$ cat config.mk
export PLATFORM = asap7
export DESIGN_NAME = trace_regfile_loader
export DESIGN_NICKNAME = d
export VERILOG_FILES = /design/src/rtl/tiny86_trace_pkg.sv /design/src/rtl/trace_regfile_loader.sv
export SDC_FILE = /design/constraint.sdc
export NUM_CORES = 1
export LEC_CHECK = 0
export ABC_CLOCK_PERIOD_IN_PS = 1535
export BUFFER_PORTS_ARGS = -buffer_cell BUFx2_ASAP7_75t_R
export CAP_MARGIN = 20
export CORE_MARGIN = 1
export CORE_UTILIZATION = 40
export CORNER = TC
export CTS_CLUSTER_SIZE = 10
export DETAILED_ROUTE_END_ITERATION = 12
export PLACE_DENSITY_LB_ADDON = 0.12
export SLEW_MARGIN = 25
export SYNTH_ARGS = -nofsm -noshare
export SYNTH_HDL_FRONTEND = slang
export SYNTH_SLANG_ARGS = --single-unit
$ cat constraint.sdc
# times in ps, capacitances in fF
create_clock -name clk -period 1535 [get_ports clk]
set_clock_uncertainty 10 [all_clocks]
set_input_delay 230.25 -clock clk [delete_from_list [all_inputs] [get_ports clk]]
set_output_delay 230.25 -clock clk [all_outputs]
set_load 2 [all_outputs]
$ cat src/rtl/tiny86_trace_pkg.sv
// Constants shared by the trace loader and the register-file decoder:
// register width, step size and the trace-order slot numbers.
package tiny86_trace_pkg;

    localparam int REG_W      = 32;
    localparam int NUM_REGS   = 10;
    localparam int RAW_REGS_W = REG_W * NUM_REGS;

    localparam int SLOT_EAX    = 0;
    localparam int SLOT_EBX    = 1;
    localparam int SLOT_ECX    = 2;
    localparam int SLOT_EDX    = 3;
    localparam int SLOT_ESI    = 4;
    localparam int SLOT_EDI    = 5;
    localparam int SLOT_ESP    = 6;
    localparam int SLOT_EBP    = 7;
    localparam int SLOT_EIP    = 8;
    localparam int SLOT_EFLAGS = 9;

    // Top bit of a slot inside raw_regs; slot 0 (eax) sits in the MSBs.
    function automatic int slot_msb(input int slot);
        return RAW_REGS_W - 1 - REG_W * slot;
    endfunction

endpackage

$ cat src/rtl/trace_regfile_loader.sv
// Assembles the per-step register trace into one raw_regs block and hands it
// to the decoder, resynchronising on the start-of-step marker.
module trace_regfile_loader #(
    parameter int WORD_W   = tiny86_trace_pkg::REG_W,
    parameter int NUM_REGS = tiny86_trace_pkg::NUM_REGS
) (
    input  logic                       clk,
    input  logic                       rst,
    input  logic                       in_valid,
    output logic                       in_ready,
    input  logic [WORD_W-1:0]          in_word,
    input  logic                       in_first,
    output logic                       out_valid,
    input  logic                       out_ready,
    output logic [WORD_W*NUM_REGS-1:0] raw_regs,
    output logic [31:0]                step_count,
    output logic                       err_resync
);

    localparam int IDX_W = (NUM_REGS > 1) ? $clog2(NUM_REGS) : 1;
    localparam logic [IDX_W-1:0] IDX_FIRST = IDX_W'(tiny86_trace_pkg::SLOT_EAX);
    localparam logic [IDX_W-1:0] IDX_LAST  = IDX_W'(NUM_REGS - 1);

    typedef enum logic {
        FILL = 1'b0,
        FULL = 1'b1
    } state_t;

    state_t             state, state_next;
    logic [IDX_W-1:0]   idx, idx_next;
    logic [WORD_W-1:0]  slots [NUM_REGS];

    logic               accept;
    logic               handoff;
    logic               slot_we;
    logic [IDX_W-1:0]   slot_sel;
    logic               step_done;
    logic               err_next;

    // NOTE: every signal driven here gets a default first, so no path leaves
    // one unassigned and no latch is inferred.
    always_comb begin
        state_next = state;
        idx_next   = idx;
        in_ready   = 1'b1;
        handoff    = 1'b0;
        slot_we    = 1'b0;
        slot_sel   = idx;
        err_next   = 1'b0;

        // FULL passes one word through only while the decoder is taking the
        // held block, since there is no second buffer.
        if (state == FULL) begin
            in_ready = out_ready;
            handoff  = out_ready;
        end

        accept = in_valid && in_ready;

        if (accept) begin
            if (in_first) begin
                slot_we  = 1'b1;
                slot_sel = IDX_FIRST;
                idx_next = IDX_FIRST + IDX_W'(1);
                err_next = (idx != IDX_FIRST);
            end else if (idx == IDX_FIRST) begin
                err_next = 1'b1;
            end else begin
                slot_we  = 1'b1;
                idx_next = idx + IDX_W'(1);
            end
        end

        step_done = slot_we && (slot_sel == IDX_LAST);
        if (step_done) begin
            idx_next = IDX_FIRST;
        end

        if (handoff) begin
            state_next = FILL;
        end
        if (step_done) begin
            state_next = FULL;
        end
    end

    // NOTE: sequential state uses non-blocking assignments only, so every
    // register samples pre-edge values regardless of statement order.
    always_ff @(posedge clk or posedge rst) begin
        if (rst) begin
            state      <= FILL;
            idx        <= IDX_FIRST;
            step_count <= '0;
            err_resync <= 1'b0;
        end else begin
            state      <= state_next;
            idx        <= idx_next;
            err_resync <= err_next;
            if (handoff) begin
                step_count <= step_count + 32'd1;
            end
        end
    end

    // NOTE: the slot storage is reset as well, because raw_regs must read
    // zero during reset; it is only 10 words, so the reset fan-out is cheap.
    always_ff @(posedge clk or posedge rst) begin
        if (rst) begin
            for (int k = 0; k < NUM_REGS; k++) begin
                slots[k] <= '0;
            end
        end else if (slot_we) begin
            slots[slot_sel] <= in_word;
        end
    end

    assign out_valid = (state == FULL);

    always_comb begin
        raw_regs = '0;
        for (int k = 0; k < NUM_REGS; k++) begin
            raw_regs[WORD_W*(NUM_REGS-k)-1 -: WORD_W] = slots[k];
        end
    end

endmodule

$ cat asap7_excerpts/config.mk
# From asap7/config.mk (excerpt)
# A value set with ?= is a default, which the design's own settings replace.
export DONT_USE_CELLS          = *x1p*_ASAP7* *xp*_ASAP7*
export DONT_USE_CELLS          += SDF* ICG*
export PLACE_DENSITY ?= 0.60
export MIN_ROUTING_LAYER       ?= M2
export MIN_CLK_ROUTING_LAYER   ?= M4
export MAX_ROUTING_LAYER       ?= M7
$ cat asap7_excerpts/tech.lef
# From asap7/lef/asap7_tech_1x_201209.lef (excerpt)
LAYER M2
  TYPE ROUTING ;
  DIRECTION HORIZONTAL ;
  WIDTH 0.018 ;
  PITCH 0.045 0.036 ;
END M2
LAYER M3
  TYPE ROUTING ;
  DIRECTION VERTICAL ;
  PITCH 0.036 ;
  WIDTH 0.018 ;
END M3
LAYER M4
  TYPE ROUTING ;
  DIRECTION HORIZONTAL ;
  PITCH 0.048 ;
  WIDTH 0.024 ;
END M4
LAYER M5
  TYPE ROUTING ;
  DIRECTION VERTICAL ;
  PITCH 0.048 ;
  WIDTH 0.024 ;
END M5
LAYER M6
  TYPE ROUTING ;
  DIRECTION HORIZONTAL ;
  PITCH 0.064 ;
  WIDTH 0.032 ;
END M6
LAYER M7
  TYPE ROUTING ;
  DIRECTION VERTICAL ;
  PITCH 0.064 ;
  WIDTH 0.032 ;
  TYPE ROUTING ;
  DIRECTION VERTICAL ;
END M7
# From asap7/lef/asap7sc7p5t_28_R_1x_220121a.lef (excerpt)
SITE asap7sc7p5t
  CLASS CORE ;
  SIZE 0.054 BY 0.270 ;
END asap7sc7p5t
$ cat asap7_excerpts/setRC.tcl
# From asap7/setRC.tcl (excerpt)
# Resistance in kohm and capacitance in fF, per um of wire. Final timing uses extracted values instead.
set_layer_rc -layer M2 -resistance 4.62311E-02 -capacitance 1.84542E-01
set_layer_rc -layer M3 -resistance 3.63251E-02 -capacitance 1.53955E-01
set_layer_rc -layer M4 -resistance 2.03083E-02 -capacitance 1.89434E-01
set_layer_rc -layer M5 -resistance 1.93005E-02 -capacitance 1.71593E-01
set_layer_rc -layer M6 -resistance 1.18619E-02 -capacitance 1.76146E-01
set_layer_rc -layer M7 -resistance 1.25311E-02 -capacitance 1.47030E-01
set_wire_rc -signal -resistance 3.23151E-02 -capacitance 1.73323E-01
set_wire_rc -clock -resistance 5.13971E-02 -capacitance 1.44549E-01
$ cat asap7_excerpts/cells.lib
/* Parts of the Liberty data used for synthesis and timing (excerpt, values as in the source). It
   holds, for a selection of cell families, the type with the most total area after synthesis of run
   1. Some cells of the worst setup path after layout of run 1 are included. Delay tables are given
   for some arcs of that path, cut to the rows and columns near its slews and loads. Of an arc's
   conditions, only those that set its delay on the path are kept. The other tables are samples, cut
   to their first index points. Units and nominal conditions, the same in each file, are given once.
   Other cells, attributes and tables are omitted. */
/* asap7/lib/NLDM/asap7sc7p5t_INVBUF_RVT_TT_nldm_220122.lib.gz */
library (asap7sc7p5t_INVBUF_RVT_TT_nldm_211120) {
  delay_model : table_lookup;
  capacitive_load_unit (1,ff);
  leakage_power_unit : "1pW";
  time_unit : "1ps";
  voltage_unit : "1V";
  nom_temperature : 25;
  nom_voltage : 0.7;
  operating_conditions (PVT_0P7V_25C) {
    process : 1;
    temperature : 25;
    voltage : 0.7;
  }
  lu_table_template (delay_template_7x7_x1) {
    variable_1 : input_net_transition;
    variable_2 : total_output_net_capacitance;
  }
  cell (BUFx2_ASAP7_75t_R) {
    area : 0.0729;
    pin (Y) {
      direction : output;
      function : "A";
      timing () {
        related_pin : "A";
        timing_sense : positive_unate;
        timing_type : combinational;
        cell_fall (delay_template_7x7_x1) {
          index_1 ("5, 10, 20");
          index_2 ("23.04, 46.08");
          values ( \
            "55.2937, 92.8053", \
            "57.0363, 94.5265", \
            "60.6564, 98.2173" \
          );
        }
      }
    }
    pin (A) {
      direction : input;
      capacitance : 0.534279;
    }
  }
  cell (BUFx3_ASAP7_75t_R) {
    area : 0.08748;
    pin (Y) {
      direction : output;
      function : "A";
      timing () {
        related_pin : "A";
        timing_sense : positive_unate;
        timing_type : combinational;
        cell_fall (delay_template_7x7_x1) {
          index_1 ("80, 160, 320");
          index_2 ("23.04, 46.08");
          values ( \
            "63.009, 88.0221", \
            "75.8811, 100.929", \
            "93.6845, 118.575" \
          );
        }
      }
    }
    pin (A) {
      direction : input;
      capacitance : 0.62959;
    }
  }
  cell (INVx1_ASAP7_75t_R) {
    area : 0.04374;
    leakage_power () {
      value : 51.1588;
    }
    pin (Y) {
      direction : output;
      function : "!A";
    }
    pin (A) {
      direction : input;
      capacitance : 0.619928;
    }
  }
}
/* asap7/lib/NLDM/asap7sc7p5t_OA_RVT_TT_nldm_211120.lib.gz */
library (asap7sc7p5t_OA_RVT_TT_nldm_211120) {
  lu_table_template (delay_template_7x7_x1) {
    variable_1 : input_net_transition;
    variable_2 : total_output_net_capacitance;
  }
  power_lut_template (power_template_7x7_x1) {
    variable_1 : input_transition_time;
    variable_2 : total_output_net_capacitance;
  }
  cell (OA21x2_ASAP7_75t_R) {
    area : 0.10206;
    leakage_power () {
      value : 177.822;
    }
    pin (Y) {
      direction : output;
      function : "(A1 * B) + (A2 * B)";
      timing () {
        related_pin : "B";
        timing_sense : positive_unate;
        timing_type : combinational;
        when : "(A1 * !A2)";
        cell_rise (delay_template_7x7_x1) {
          index_1 ("20, 40");
          index_2 ("1.44, 2.88");
          values ( \
            "25.2324, 28.9025", \
            "29.2952, 33.0099" \
          );
        }
      }
      internal_power () {
        related_pin : "B";
        when : "(!A1 * A2)";
        rise_power (power_template_7x7_x1) {
          index_1 ("5, 10, 20");
          index_2 ("1.44, 2.88, 5.76");
          values ( \
            "0.171632, 0.179926, 0.188341", \
            "0.167973, 0.176017, 0.184647", \
            "0.163838, 0.167562, 0.176935" \
          );
        }
      }
    }
    pin (A1) {
      direction : input;
      capacitance : 0.554684;
    }
    pin (A2) {
      direction : input;
      capacitance : 0.584891;
    }
    pin (B) {
      direction : input;
      capacitance : 0.572654;
    }
  }
}
/* asap7/lib/NLDM/asap7sc7p5t_SEQ_RVT_TT_nldm_220123.lib */
library (asap7sc7p5t_SEQ_RVT_TT_nldm_220123) {
  power_lut_template (passive_power_template_7x1) {
    variable_1 : input_transition_time;
  }
  cell (DFFASRHQNx1_ASAP7_75t_R) {
    area : 0.37908;
    leakage_power () {
      value : 288.555;
    }
    pin (QN) {
      direction : output;
      function : "IQN";
    }
    pin (CLK) {
      direction : input;
      capacitance : 0.462899;
      internal_power () {
        when : "(!D * !RESETN * !SETN * !QN)";
        rise_power (passive_power_template_7x1) {
          index_1 ("5, 10, 20");
          values ( \
            "0.267014, 0.264108, 0.259228" \
          );
        }
      }
    }
    pin (D) {
      direction : input;
      capacitance : 0.561679;
    }
    pin (RESETN) {
      direction : input;
      capacitance : 0.73979;
    }
    pin (SETN) {
      direction : input;
      capacitance : 1.07945;
    }
    ff (IQN,IQNN) {
      clear : "!SETN";
      clocked_on : "CLK";
      next_state : "!D";
      preset : "!RESETN";
    }
  }
}
/* asap7/lib/NLDM/asap7sc7p5t_SIMPLE_RVT_TT_nldm_211120.lib.gz */
library (asap7sc7p5t_SIMPLE_RVT_TT_nldm_211120) {
  lu_table_template (delay_template_7x7_x1) {
    variable_1 : input_net_transition;
    variable_2 : total_output_net_capacitance;
  }
  cell (NAND2x1_ASAP7_75t_R) {
    area : 0.08748;
    leakage_power () {
      value : 91.2355;
    }
    pin (Y) {
      direction : output;
      function : "(!A) + (!B)";
      timing () {
        related_pin : "B";
        timing_sense : negative_unate;
        timing_type : combinational;
        cell_rise (delay_template_7x7_x1) {
          index_1 ("80, 160");
          index_2 ("0.72, 1.44");
          values ( \
            "24.1527, 30.6965", \
            "33.4962, 42.2914" \
          );
        }
      }
    }
    pin (A) {
      direction : input;
      capacitance : 0.990183;
    }
    pin (B) {
      direction : input;
      capacitance : 0.990331;
    }
  }
  cell (OR5x1_ASAP7_75t_R) {
    area : 0.11664;
    pin (Y) {
      direction : output;
      function : "(A) + (B) + (C) + (D) + (E)";
      timing () {
        related_pin : "C";
        timing_sense : positive_unate;
        timing_type : combinational;
        cell_fall (delay_template_7x7_x1) {
          index_1 ("80, 160, 320");
          index_2 ("5.76, 11.52, 23.04, 46.08");
          values ( \
            "80.5696, 101.269, 139.418, 214.275", \
            "90.8087, 111.851, 150.493, 225.353", \
            "106.673, 128.13, 166.921, 242.318" \
          );
        }
      }
    }
    pin (A) {
      direction : input;
      capacitance : 0.516661;
    }
    pin (B) {
      direction : input;
      capacitance : 0.469667;
    }
    pin (C) {
      direction : input;
      capacitance : 0.468006;
    }
    pin (D) {
      direction : input;
      capacitance : 0.468636;
    }
    pin (E) {
      direction : input;
      capacitance : 0.505944;
    }
  }
}
Word level (Yosys, flattened, before mapping)
Cells that the tools add are included.

storage, ports and cells
  bits in registers = 358
  bits of input ports = 37
  output and inout bits = 355

cells by class
  add/sub/neg operators = 2
  $lt $le $gt $ge = 2
  eq/ne operators = 2
  mux-type cells = 19
  bitwise operators = 1
  reductions and logical operators = 8

operators with widths
  kind                     number
  $bwmux W320              1
  $demux W32 S4            1
  $add A32 B1 Y32 const B  1
  $mux W32                 1
  $mux W4                  6
  $mux W1                  10
  $ge A5 B5 Y1 const B     1
  $lt A5 B1 Y1 const B     1
  $not A4 Y5               1
  $add A4 B1 Y4 const B    1
  $eq A4 B4 Y1 const B     1
  $logic_not A4 Y1         1
  $reduce_bool A2 Y1       2
  $reduce_bool A4 Y1       1
  $logic_and A1 B1 Y1      3
  $ne A3 B3 Y1 const B     1
  $reduce_and A2 Y1        1

Depth between registers and ports, before layout
Gate-level depths: netlist of run 1.

  word-level depth = 9
  depth in mapped cells = 8

Least setup slack after synthesis of run 1
OpenSTA, ideal clock, no wires.

  path type = input to output
  start point = in out_ready
  end point = out in_ready
  arrival = 273.2 ps
  required time = 1,294.8 ps
  setup slack = 1,021.6 ps
  cell stages on the path = 2
  buffers on the path = 1
  path through = OR2x2 > BUFx2

on the way
  cells in the longest elaborated chain, start to end = 1

ends and longest elaborated chain
  element      RTL line                    text
  from (decl)  trace_regfile_loader.sv:14  input logic out_ready,
  $mux W1      trace_regfile_loader.sv:53  if (state == FULL) begin
  to (decl)    trace_regfile_loader.sv:10  output logic in_ready,

No other way between the ends.

Worst setup path after layout of run 1
  start point = in in_first
  end point = reg slots, in the netlist raw_regs[217]

on the way
  cells in the longest elaborated chain, start to end = 8
  elaborated cells between the ends (all ways) = 11
  those cells by class = order compare (2); mux (7); bitwise (1); reduce/logical (1)

ends and longest elaborated chain
  element                                                                    RTL line                     text
  from (decl)                                                                trace_regfile_loader.sv:12   input logic in_first,
  $mux W4                                                                    trace_regfile_loader.sv:61   if (in_first) begin
  $mux W4                                                                    trace_regfile_loader.sv:60   if (accept) begin
  $not A4 Y5 (implied by the code)                                           trace_regfile_loader.sv:113  slots[slot_sel] <= in_word;
  $ge A5 B5 Y1 (implied by the code) / $lt A5 B1 Y1 (equally long branches)  trace_regfile_loader.sv:113
  $logic_and A1 B1 Y1 (implied by the code)                                  trace_regfile_loader.sv:113
  $mux W32 (implied by the code)                                             trace_regfile_loader.sv:113
  $demux W32 S4                                                              trace_regfile_loader.sv:113
  $bwmux W320                                                                trace_regfile_loader.sv:113
  to (signal, indexed assignment)                                            trace_regfile_loader.sv:113
  to (decl)                                                                  trace_regfile_loader.sv:31   logic [WORD_W-1:0] slots [NUM_REGS];

Parallel ways exist; a longest one is shown, timed or not.
A chain may end at the register's enable or synchronous reset.

The excerpt's cells in the synthesized netlist of run 1
cells by type
  cell type                      number  area (sq um)
  DFFASRHQNx1                    358     135.711
  OA21x2                         322     32.863
  INVx1                          361     15.790
  NAND2x1                        166     14.522
  BUFx2                          93      6.780
  OR5x1                          16      1.866
  BUFx3                          14      1.225
  types not in the excerpt (17)  273     27.133
  all cells                      1,603   235.890

Cell delays on the worst setup path of the routed design of run 1
With extracted wires. A load is pins plus wire; the timer also models wire resistance, so a delay can differ from the table's value at that load.

start of the path
  path type = input to register
  input arrival = 230.2 ps

arcs
  cell type  timing arc  edge in and out  wire delay to the input (ps)  input slew (ps)  fanout  load capacitance (fF)  cell delay (ps)  output arrival (ps)
  BUFx2      A to Y      fall to fall     0.0                           0.1              40      30.63                  59.3             289.6
  OR5x1      C to Y      fall to fall     11.1                          124.0            21      21.06                  131.9            432.7
  BUFx3      A to Y      fall to fall     1.5                           168.8            44      42.39                  77.2             511.4
  NAND2x1    B to Y      fall to rise     34.5                          154.5            1       0.70                   32.6             578.5
  OA21x2     B to Y      rise to rise     0.1                           35.0             1       0.62                   26.2             604.7

end of the path
  arrival = 604.7 ps
  required time = 1,593.5 ps
  setup slack = 988.8 ps

==> results of run 1 <==
power breakdown:
group | leakage (nW) | switching, mW | internal (mW)
Combinational | 127 | 0.246 | 0.244
Sequential | 65.3 | 0.0621 | 0.429
Clock | 21.1 | 0.110 | 0.182
Total | 214 | 0.419 | 0.855
metal layers:
metal  vias up  share of wire [%]  track usage, %
M1        5966                  -               -
M2        9787                 39           26.38
M3        1275                 45           20.25
M4         281                 12           4.555
M5           4                3.4           2.418
M6           0              0.047         0.05369
M7           -                  0               0
area by class of cell:
type                    count  area share [%]
clock buffers              44           4.497
clock inverters             1         0.04952
inverters                 361           5.378
multi-input cells         760           25.26
flip-flops and latches    358           46.10
well taps                 178           1.763
tie cells                 358           5.319
repair buffers            423           11.64
synthesized netlist by cell type:
| cell | instances |
|---|---|
| BUFx6f | 4 |
| OR2x2 | 5 |
| AO21x1 | 37 |
| AND2x2 | 5 |
| OAI21x1 | 3 |
| AOI21x1 | 1 |
| OR5x1 | 16 |
| OR4x1 | 19 |
| BUFx2 | 93 |
| XNOR2x2 | 29 |
| DFFASRHQNx1 | 358 |
| OR3x1 | 141 |
| AND3x1 | 2 |
| OA211x2 | 1 |
| BUFx4f | 12 |
| OA21x2 | 322 |
| AND5x1 | 2 |
| OR4x2 | 1 |
| TIEHIx1 | 1 |
| XNOR2x1 | 1 |
| NOR2x1 | 9 |
| BUFx3 | 14 |
| INVx1 | 361 |
| NAND2x1 | 166 |
cell usage in the layout (no fill, tap or decap), drive strengths merged, types with 3 or more instances in the layout:
| cell type | netlist | final |
|---|---|---|
| BUF | 123 | 467 |
| INV | 361 | 362 |
| DFFASRHQN | 358 | 358 |
| TIEHI | 1 | 358 |
| OA21 | 322 | 322 |
| NAND2 | 166 | 166 |
| OR3 | 141 | 141 |
| AO21 | 37 | 37 |
| XNOR2 | 30 | 30 |
| OR4 | 20 | 20 |
| OR5 | 16 | 16 |
| NOR2 | 9 | 9 |
| OR2 | 5 | 5 |
| AND2 | 5 | 5 |
| OAI21 | 3 | 3 |
how the worst max path moves through the flow:
stage	from	end	slack, ps	depth (start not counted)
5_1_grt	in_first	raw_regs[214]$_DFFE_PP0P_	978	5
6_report	in_first	raw_regs[217]$_DFFE_PP0P_	989	5
3_5_place_dp	in_first	raw_regs[44]$_DFFE_PP0P_	898	5
4_1_cts	out_ready	in_ready	991	3
2_1_floorplan	rst	err_resync$_DFF_PP0_	300	1
3_3_place_gp	in_first	raw_regs[132]$_DFFE_PP0P_	870	5
flip-flops by register name, indices dropped and copies added (netlist names):
register,count
raw_regs,320
out_valid,1
idx,4
err_resync,1
step_count,32
logic make-up (layout without fill, tap and decap cells):
logic type / count (synthesis) / after routing
compound gates: 364 / 364
xor+xnor: 30 / 30
buf+inv: 484 / 829
flops: 358 / 358
other cells: 1 / 358
simple gates: 366 / 366
worst min-delay path: cells and delay by family, from the launching register on:
| kind | cells | cell delay [ps] |
|---|---|---|
| xor+xnor | 1 | 10 |
| buf+inv | 1 | 16 |
| flops | 1 | 52 |
stage by stage:
stage / hold slack, ps / util, % / instances / setup WS [ps] / cell area [um^2]
after floorplan: 58.66 / - / 1960 / 299.9 / 251.5
after global placement: 56.13 / 47.46 / 2419 / 870.3 / 276.5
after detailed placement: 55.94 / 47.66 / 2427 / 898.2 / 277.7
after CTS: 56.00 / 49.96 / 2472 / 990.5 / 291.1
after global routing: 57.10 / 50.53 / 2483 / 977.6 / 294.4
final: 55.76 / 50.53 / 2483 / 988.8 / 294.4
==> metrics.yaml, run 1 <==
status:
  status: "finished clean"
logic_synthesis:
  synth_seq_area_share_pct: 57.53
  netlist_area_um2: 235.9
  synth_top_area_cell: "DFFASRHQNx1"
  synthCells: 1603
  synth_xor_area_share_pct: 2.046
  synth_fa_ha_area_share_pct: 0
  yosys.area.top_type_share_pct: 57.53
  synth_warnings: 1
  ys_top_cells_by_area: "DFFASRHQNx1 (58%), OA21x2 (14%), INVx1 (6.7%)"
  ys_types: 24
  synth_comb_area_leader: "compound AO/OA/AOI/OAI gates"
  syn_avg_cell_area_um2: 0.1472
  yosys.area_share.simple_pct: 13.93
  synth_compound_area_share_pct: 15.55
  synth_seq_cells: 358
clock_tree:
  cts_sinks: 358
  postCtsHoldBufs: 0
  clk_path_buf_depth: 3
  clk_pin_slew_ps: 11
  cts_setup_buffers: 0
  cts_root_buf: "BUFx8"
  ctsResizeCount: 0
  numCtsBuffers: 41
  cts_tree: "built"
  clock_latency_ps: 94
  h-tree-depth: 2
routing:
  postRouteWirelength_um: 6369
  vias: 17313
  dr_wl_m4_um: 788
  wl_m3_um: 2883
  antenna_left: 0
  drt_iter0_drc: 313
  wl_per_cell_um: 2.565
  first_pass_iters: 4
  routed_via_density: 6.973
  drc: 0
  m2Wirelength_um: 2477
critical_path:
  rr_worst_depth: 6
  endpoint_kind: "register"
  critical-path-top-delay-family: "simple AND/OR/NAND/NOR gates"
  max_stage_delay_ps: 132
  arrival_ps: 605
  r2r-end: "raw_regs[30]$_DFFE_PP0P_"
  start_kind: "input port"
  worstPathRequired_ps: 1594
  timing.rr.start: "idx[0]$_DFFE_PP0P_"
  crit_type: "in -> reg"
  cp_max_fo: 44
  cp_slowest_cell: "OR5x1"
  crit_path_cell_trace: "BUFx2 > OR5x1 > BUFx3 > NAND2x1 > OA21x2"
  crit_buf_inv: 2
  ff2ff_setup_slack_ps: 1028
placement:
  port_buffers: 391
  place_hpwl_um: 4323
  gp_congestion: 0.5645
layout:
  antenna_cells: 0
  syn2layout_area_growth_pct: 24.81
  drive_gt1_share_pct: 36.10
  multi_input_comb_area_um2: 74.36
  final_nets: 2340
  regArea_um2: 135.7
  fillers: 3176
floorplanning:
  ios: 392
  start_util_pct: 40.49
  chipHeight_um: 26.28
  row_count: 89
  core_region_area_um2: 582.6
  die_area_um2: 690.8
  die_x_um: 26.28
hold_path:
  min_to: "step_count[31]$_DFFE_PP0P_"
  hold_class: "reg -> reg"
  hold_start: "step_count[31]$_DFFE_PP0P_"
  hold_depth: 2
sta:
  setup_viol: 0
  layout_min_cycle_time_ps: 546.2
  worst_slew_pin_slew_ps: 211.8
  maxSlewHeadroom_pct: 33.81
  timing_hold_violations_final: 0
  min_period_over_period_pct: 35.58
  fmax_mhz: 1831
  finalMaxSlewViolations: 0
  rsz0062_at_grt: "no"
  fin_tns_setup_ps: 0
global_route:
  gr-usage-all-layers_pct: 10.83
  first_global_vias: 15218
  overflow: 0
  grt_pass1_wl_um: 9349
  grt_max_degree: 115
pwr:
  p_leak_nw: 213.7
  vdd_drop_max_v: 0.001070
  power_density_nw_per_um2: 4326
  total_power_mw: 1.274
flow_run:
  drv_cap: 0
Note: power is estimated with default switching activity, not from simulation.
==> run 2, diff against run 1 <==
Settings changed: ABC_CLOCK_PERIOD_IN_PS 1535 to 563.
Clock period 1535 ps to 563 ps, I/O delays scaled along.
==> run 2 against run 1 <==
- clock power rose to 2.6 times the previous value
- highest routed layer is now M5
- largest cell class unchanged
- register-to-register slack got worse by 890 ps
- global-route usage up 0.13 points
- flip-flop and latch count unchanged
==> metrics.yaml, run 2 (same netlist as run 1, synthesis figures left out) <==
sta:
  maxSlewHeadroom_pct: 49.60  # +16 points
  min_period_over_period_pct: 74.75
  finalWorstSetupSlack_ps: 142.1  # -846.6 ps
  fin_tns_setup_ps: 0  # unchanged
  worst_slew_pin_slew_ps: 161.3  # -50.52 ps
  finalMaxSlewViolations: 0  # unchanged
  rsz0062_at_grt: "no"
  setup_viol: 0  # unchanged
  timing_hold_violations_final: 0  # unchanged
  fmax_mhz: 2376
  layout_min_cycle_time_ps: 420.9
global_route:
  first_global_vias: 15196  # -0.14%
  grt_max_degree: 160  # +39%
  overflow: 0  # unchanged
  top_usage_layer: "M2"
  gr-usage-all-layers_pct: 10.96  # +0.13 points
  use_m4_pct: 4.350  # -0.20 points
  grt_use_m2_pct: 26.56  # +0.18 points
  grt_use_m3_pct: 20.74  # +0.49 points
  grt_pass1_wl_um: 9452  # +1.1%
floorplanning:
  chipHeight_um: 26.28  # unchanged
  core_region_area_um2: 582.6  # unchanged
  die_area_um2: 690.8  # unchanged
  row_count: 89  # unchanged
  start_util_pct: 40.49  # unchanged
  ios: 392  # unchanged
  die_x_um: 26.28  # unchanged
clock_tree:
  postCtsHoldBufs: 0  # unchanged
  cts_tree: "built"
  numCtsBuffers: 41  # unchanged
  cts_sinks: 358  # unchanged
  clk_path_buf_depth: 3  # unchanged
  clock_latency_ps: 91  # -3 ps
  clk_pin_slew_ps: 11  # about the same
  cts_setup_buffers: 0  # unchanged
  cts_root_buf: "BUFx8"
  h-tree-depth: 2  # unchanged
  ctsResizeCount: 0  # unchanged
critical_path:
  worstPathRequired_ps: 630  # -963 ps
  start_kind: "register"
  ff2ff_setup_slack_ps: 142  # -886 ps
  crit_type: "reg -> reg"
  arrival_ps: 488  # -117 ps
  cp_max_fo: 46  # +4.5%
  r2r-end: "raw_regs[151]$_DFFE_PP0P_"
  crit_start: "idx[0]$_DFFE_PP0P_"
  timing.rr.start: "idx[0]$_DFFE_PP0P_"
  crit_end: "raw_regs[151]$_DFFE_PP0P_"
  rr_worst_depth: 6  # unchanged
  endpoint_kind: "register"
pwr:
  p_leak_nw: 207.3  # -3.0%
  combPwrFrac_pct: 38.9  # +0.4 points
  p_int_mw: 2.300  # +170%
  clockPowerShare_pct: 22.2  # -0.7 points
  p_seq_share_pct: 38.9  # +0.3 points
  swShare_pct: 33.16  # +0.27 points
  power.switching_mw: 1.141  # +170%
  vdd_drop_max_v: 0.002840  # +170%
  power_density_nw_per_um2: 11780  # +170%
placement:
  placed_cell_area_um2: 277.9  # about the same
  place_ws_ps: 167.4  # -730.8 ps
  dp_cells: 2432  # +0.21%
  gp_congestion: 0.5661  # +0.28%
  port_buffers: 391  # unchanged
  place_hpwl_um: 4481  # +3.7%
routing:
  drc: 0  # unchanged
  first_pass_iters: 4  # unchanged
  antenna_left: 0  # unchanged
  vias: 17272  # -0.24%
  routed_via_density: 6.967  # about the same
  wl_per_cell_um: 2.601  # +1.4%
  drt_iter0_drc: 337  # +7.7%
  postRouteWirelength_um: 6448  # +1.2%
flow_run:
  drv_cap: 0  # unchanged
layout:
  stdcell_count: 2479  # -0.16%
  mostFrequentLayoutCells: "BUFx2 (392), INVx1 (360), DFFASRHQNx1 (358), TIEHIx1 (358), OA21x2 (322)"
  final_nets: 2339  # -0.043%
  antenna_cells: 0  # unchanged
  drive_gt1_share_pct: 35.98  # -0.11 points
  layout_commonest_cell: "BUFx2"
  largest_reg_flops: 320  # unchanged
  fillers: 3130  # -1.4%
  syn2layout_area_growth_pct: 23.81
  final_cell_area_um2: 292.1  # -0.80%
  fin_util_pct: 50.13  # -0.41 points
status:
  status: "finished clean"
hold_path:
  hold_class: "in -> async"
==> run 2: per-layer routing <==
metal | vias up | routed length, um
M5 | 0 | 215
M6 | 0 | 0
M1 | 5962 | -
M2 | 9787 | 2480
M3 | 1257 | 2965
M4 | 266 | 787
M7 | - | 0
==> run 2: worst min-delay path by stage <==
stage                                      end  depth (start not counted)
floorplan            raw_regs[192]$_DFFE_PP0P_                          2
global placement    step_count[31]$_DFFE_PP0P_                          2
detailed placement  step_count[31]$_DFFE_PP0P_                          2
CTS                  raw_regs[317]$_DFFE_PP0P_                          2
global route         raw_regs[317]$_DFFE_PP0P_                          3
finish               raw_regs[317]$_DFFE_PP0P_                          3
==> run 2: metrics by stage <==
stage | total power, mW | hold slack (ps)
after floorplan | 2.231 | 58.66
after global placement | 2.684 | 56.72
after detailed placement | 2.688 | 58.03
after CTS | 3.457 | 4.458
after global routing | 3.557 | 8.317
final | 3.442 | 13.03
==> run 2: cell type report <==
class                      count  area, um^2  share of cell area (%)
sequential                   358       135.7                   46.47
tap                          178       5.190                   1.777
inverter                     361       15.94                   5.457
tie                          358       15.66                   5.362
multi-input combinational    760       74.36                   25.46
clock buffer                  42       12.60                   4.313
timing repair buffer         422       32.60                   11.16
==> run 2: power groups by stage <==
stage                     clock network, mW  registers, mW  logic, mW
after floorplan                           0           1.33      0.900
after global placement                    0           1.35       1.34
after detailed placement                  0           1.35       1.34
after CTS                             0.772           1.34       1.35
after global routing                  0.798           1.36       1.40
final                                 0.764           1.34       1.34
==> run 2: critical path, cell delays in order, from the launching register on <==
cell and delay (ps):
DFFASRHQNx1 81, INVx1 34, NAND2x1 25, BUFx3 53, NOR2x1 86, BUFx3 58
OA21x2 34
==> run 3, diff against run 2 <==
Settings changed: ABC_CLOCK_PERIOD_IN_PS 563 to 370.
Clock period 563 ps to 370 ps, I/O delays scaled along.
==> run 3 against run 2 <==
- global-route usage about the same
- routed wire length grew 0.19%
- worst setup slack got worse by 100 ps
- sequential power increased by 52%
- clock power increased by 52%
- total power rose by 52%
- first-iteration DRC count rose by 6.2%
- die area is the same
- critical path type unchanged
==> metrics.yaml, run 3 (same netlist as run 1, synthesis figures left out) <==
placement:
  gp_congestion: 0.5815  # +2.7%
  placed_cell_area_um2: 279.8  # +0.68%
  port_buffers: 391  # unchanged
  place_hpwl_um: 4467  # -0.32%
  dp_cells: 2447  # +0.62%
routing:
  postRouteWirelength_um: 6460  # +0.19%
  drc: 0  # unchanged
  first_pass_iters: 4  # unchanged
  wl_per_cell_um: 2.558  # -1.6%
  antenna_left: 0  # unchanged
  drt_iter0_drc: 358  # +6.2%
  vias: 17465  # +1.1%
  routed_via_density: 6.917  # -0.72%
clock_tree:
  postCtsHoldBufs: 35  # +35
  clk_pin_slew_ps: 11  # about the same
  cts_setup_buffers: 0  # unchanged
  clock_latency_ps: 91  # about the same
  h-tree-depth: 2  # unchanged
  cts_sinks: 358  # unchanged
  numCtsBuffers: 41  # unchanged
  cts_root_buf: "BUFx8"
  ctsResizeCount: 0  # unchanged
  clk_path_buf_depth: 3  # unchanged
  cts_tree: "built"
global_route:
  grt_pass1_wl_um: 9456  # about the same
  gr-usage-all-layers_pct: 10.98  # +0.018 points
  grt_max_degree: 127  # -21%
  overflow: 0  # unchanged
  first_global_vias: 15356  # +1.1%
sta:
  finalMaxSlewViolations: 0  # unchanged
  maxSlewHeadroom_pct: 45.49  # -4.1 points
  fin_tns_setup_ps: 0  # unchanged
  min_period_over_period_pct: 89.74  # +15 points
  whs_ps: 4.441  # -8.593 ps
  worst_slew_pin_slew_ps: 174.4  # +13.14 ps
  fmax_mhz: 3012  # +27%
  setup_viol: 0  # unchanged
  rsz0062_at_grt: "no"
  layout_min_cycle_time_ps: 332.0  # -88.83 ps
  timing_hold_violations_final: 0  # unchanged
critical_path:
  arrival_ps: 390  # -99 ps
  worstPathRequired_ps: 428  # -203 ps
  endpoint_kind: "register"
  start_kind: "register"
  cp_max_fo: 44  # -4.3%
  crit_type: "reg -> reg"
layout:
  antenna_cells: 0  # unchanged
  final_nets: 2385  # +2.0%
  mostFrequentLayoutCells: "BUFx2 (426), INVx1 (360), DFFASRHQNx1 (358), TIEHIx1 (358), OA21x2 (322)"
  syn2layout_area_growth_pct: 25.21
  stdcell_count: 2525  # +1.9%
  final_cell_area_um2: 295.3  # +1.1%
  fillers: 3068  # -2.0%
  drive_gt1_share_pct: 37.24  # +1.3 points
  layout_commonest_cell: "BUFx2"
  largest_reg_flops: 320  # unchanged
floorplanning:
  ios: 392  # unchanged
  chipHeight_um: 26.28  # unchanged
  start_util_pct: 40.49  # unchanged
  row_count: 89  # unchanged
  die_x_um: 26.28  # unchanged
  die_area_um2: 690.8  # unchanged
  core_region_area_um2: 582.6  # unchanged
flow_run:
  drv_cap: 0  # unchanged
pwr:
  p_leak_nw: 210.8  # +1.7%
  power_density_nw_per_um2: 17760  # +51%
  total_power_mw: 5.244  # +52%
  vdd_drop_max_v: 0.004044  # +42%
hold_path:
  hold_class: "in -> async"
status:
  status: "finished clean"
## run 3: per-stage QoR
stage                     utilization [%]  setup slack, ps
after floorplan                         -            66.96
after global placement              48.02            49.93
after CTS                           50.62            43.15
after detailed placement            48.02            45.96
final                               50.69            37.96
after global routing                50.69            25.71
## run 3: area by class of cell
type | count | area [um^2] | share of cell area, %
Sequential cell | 358 | 135.7 | 45.95
Tap cell | 178 | 5.190 | 1.757
Multi-Input combinational cell | 760 | 74.36 | 25.18
Tie cell | 358 | 15.66 | 5.302
Timing Repair Buffer | 468 | 35.90 | 12.15
Clock buffer | 42 | 12.60 | 4.265
Inverter | 361 | 15.94 | 5.396
## run 3: worst paths after layout
path	start	to	slack [ps]	cells after the start
worst max-delay path	out_valid$_DFFE_PP0P_	raw_regs[287]$_DFFE_PP0P_	38	6
worst min-delay path	rst	raw_regs[87]$_DFFE_PP0P_	4	4
worst max register to register	out_valid$_DFFE_PP0P_	raw_regs[287]$_DFFE_PP0P_	38	6
worst min register to register	step_count[31]$_DFFE_PP0P_	step_count[31]$_DFFE_PP0P_	57	2
max in group asynchronous	rst	raw_regs[81]$_DFFE_PP0P_	127	6
min in group clk	out_ready	out_valid$_DFFE_PP0P_	8	4
## run 3: power breakdown
| group | internal (mW) | total, mW | leakage [nW] | switching, mW |
|---|---|---|---|---|
| Combinational | 1.01 | 2.04 | 126 | 1.03 |
| Clock | 0.715 | 1.16 | 19.8 | 0.449 |
| Sequential | 1.78 | 2.04 | 65.3 | 0.258 |
## run 3: worst max-delay path: stages (launching register included)
cell and delay, ps:
DFFASRHQNx1 61, OAI21x1 22, BUFx3 32, OR5x1 56, BUFx6f 31, NAND2x1 29
OA21x2 26
## run 3: layer usage
layer / vias to the layer above / track usage (%) / wire, um
M1: 6053 / - / -
M2: 9892 / 26.68 / 2479
M3: 1246 / 20.87 / 2995
M4: 272 / 4.245 / 771
M5: 2 / 2.447 / 213
M6: 0 / 0 / 0
M7: - / 0 / 0
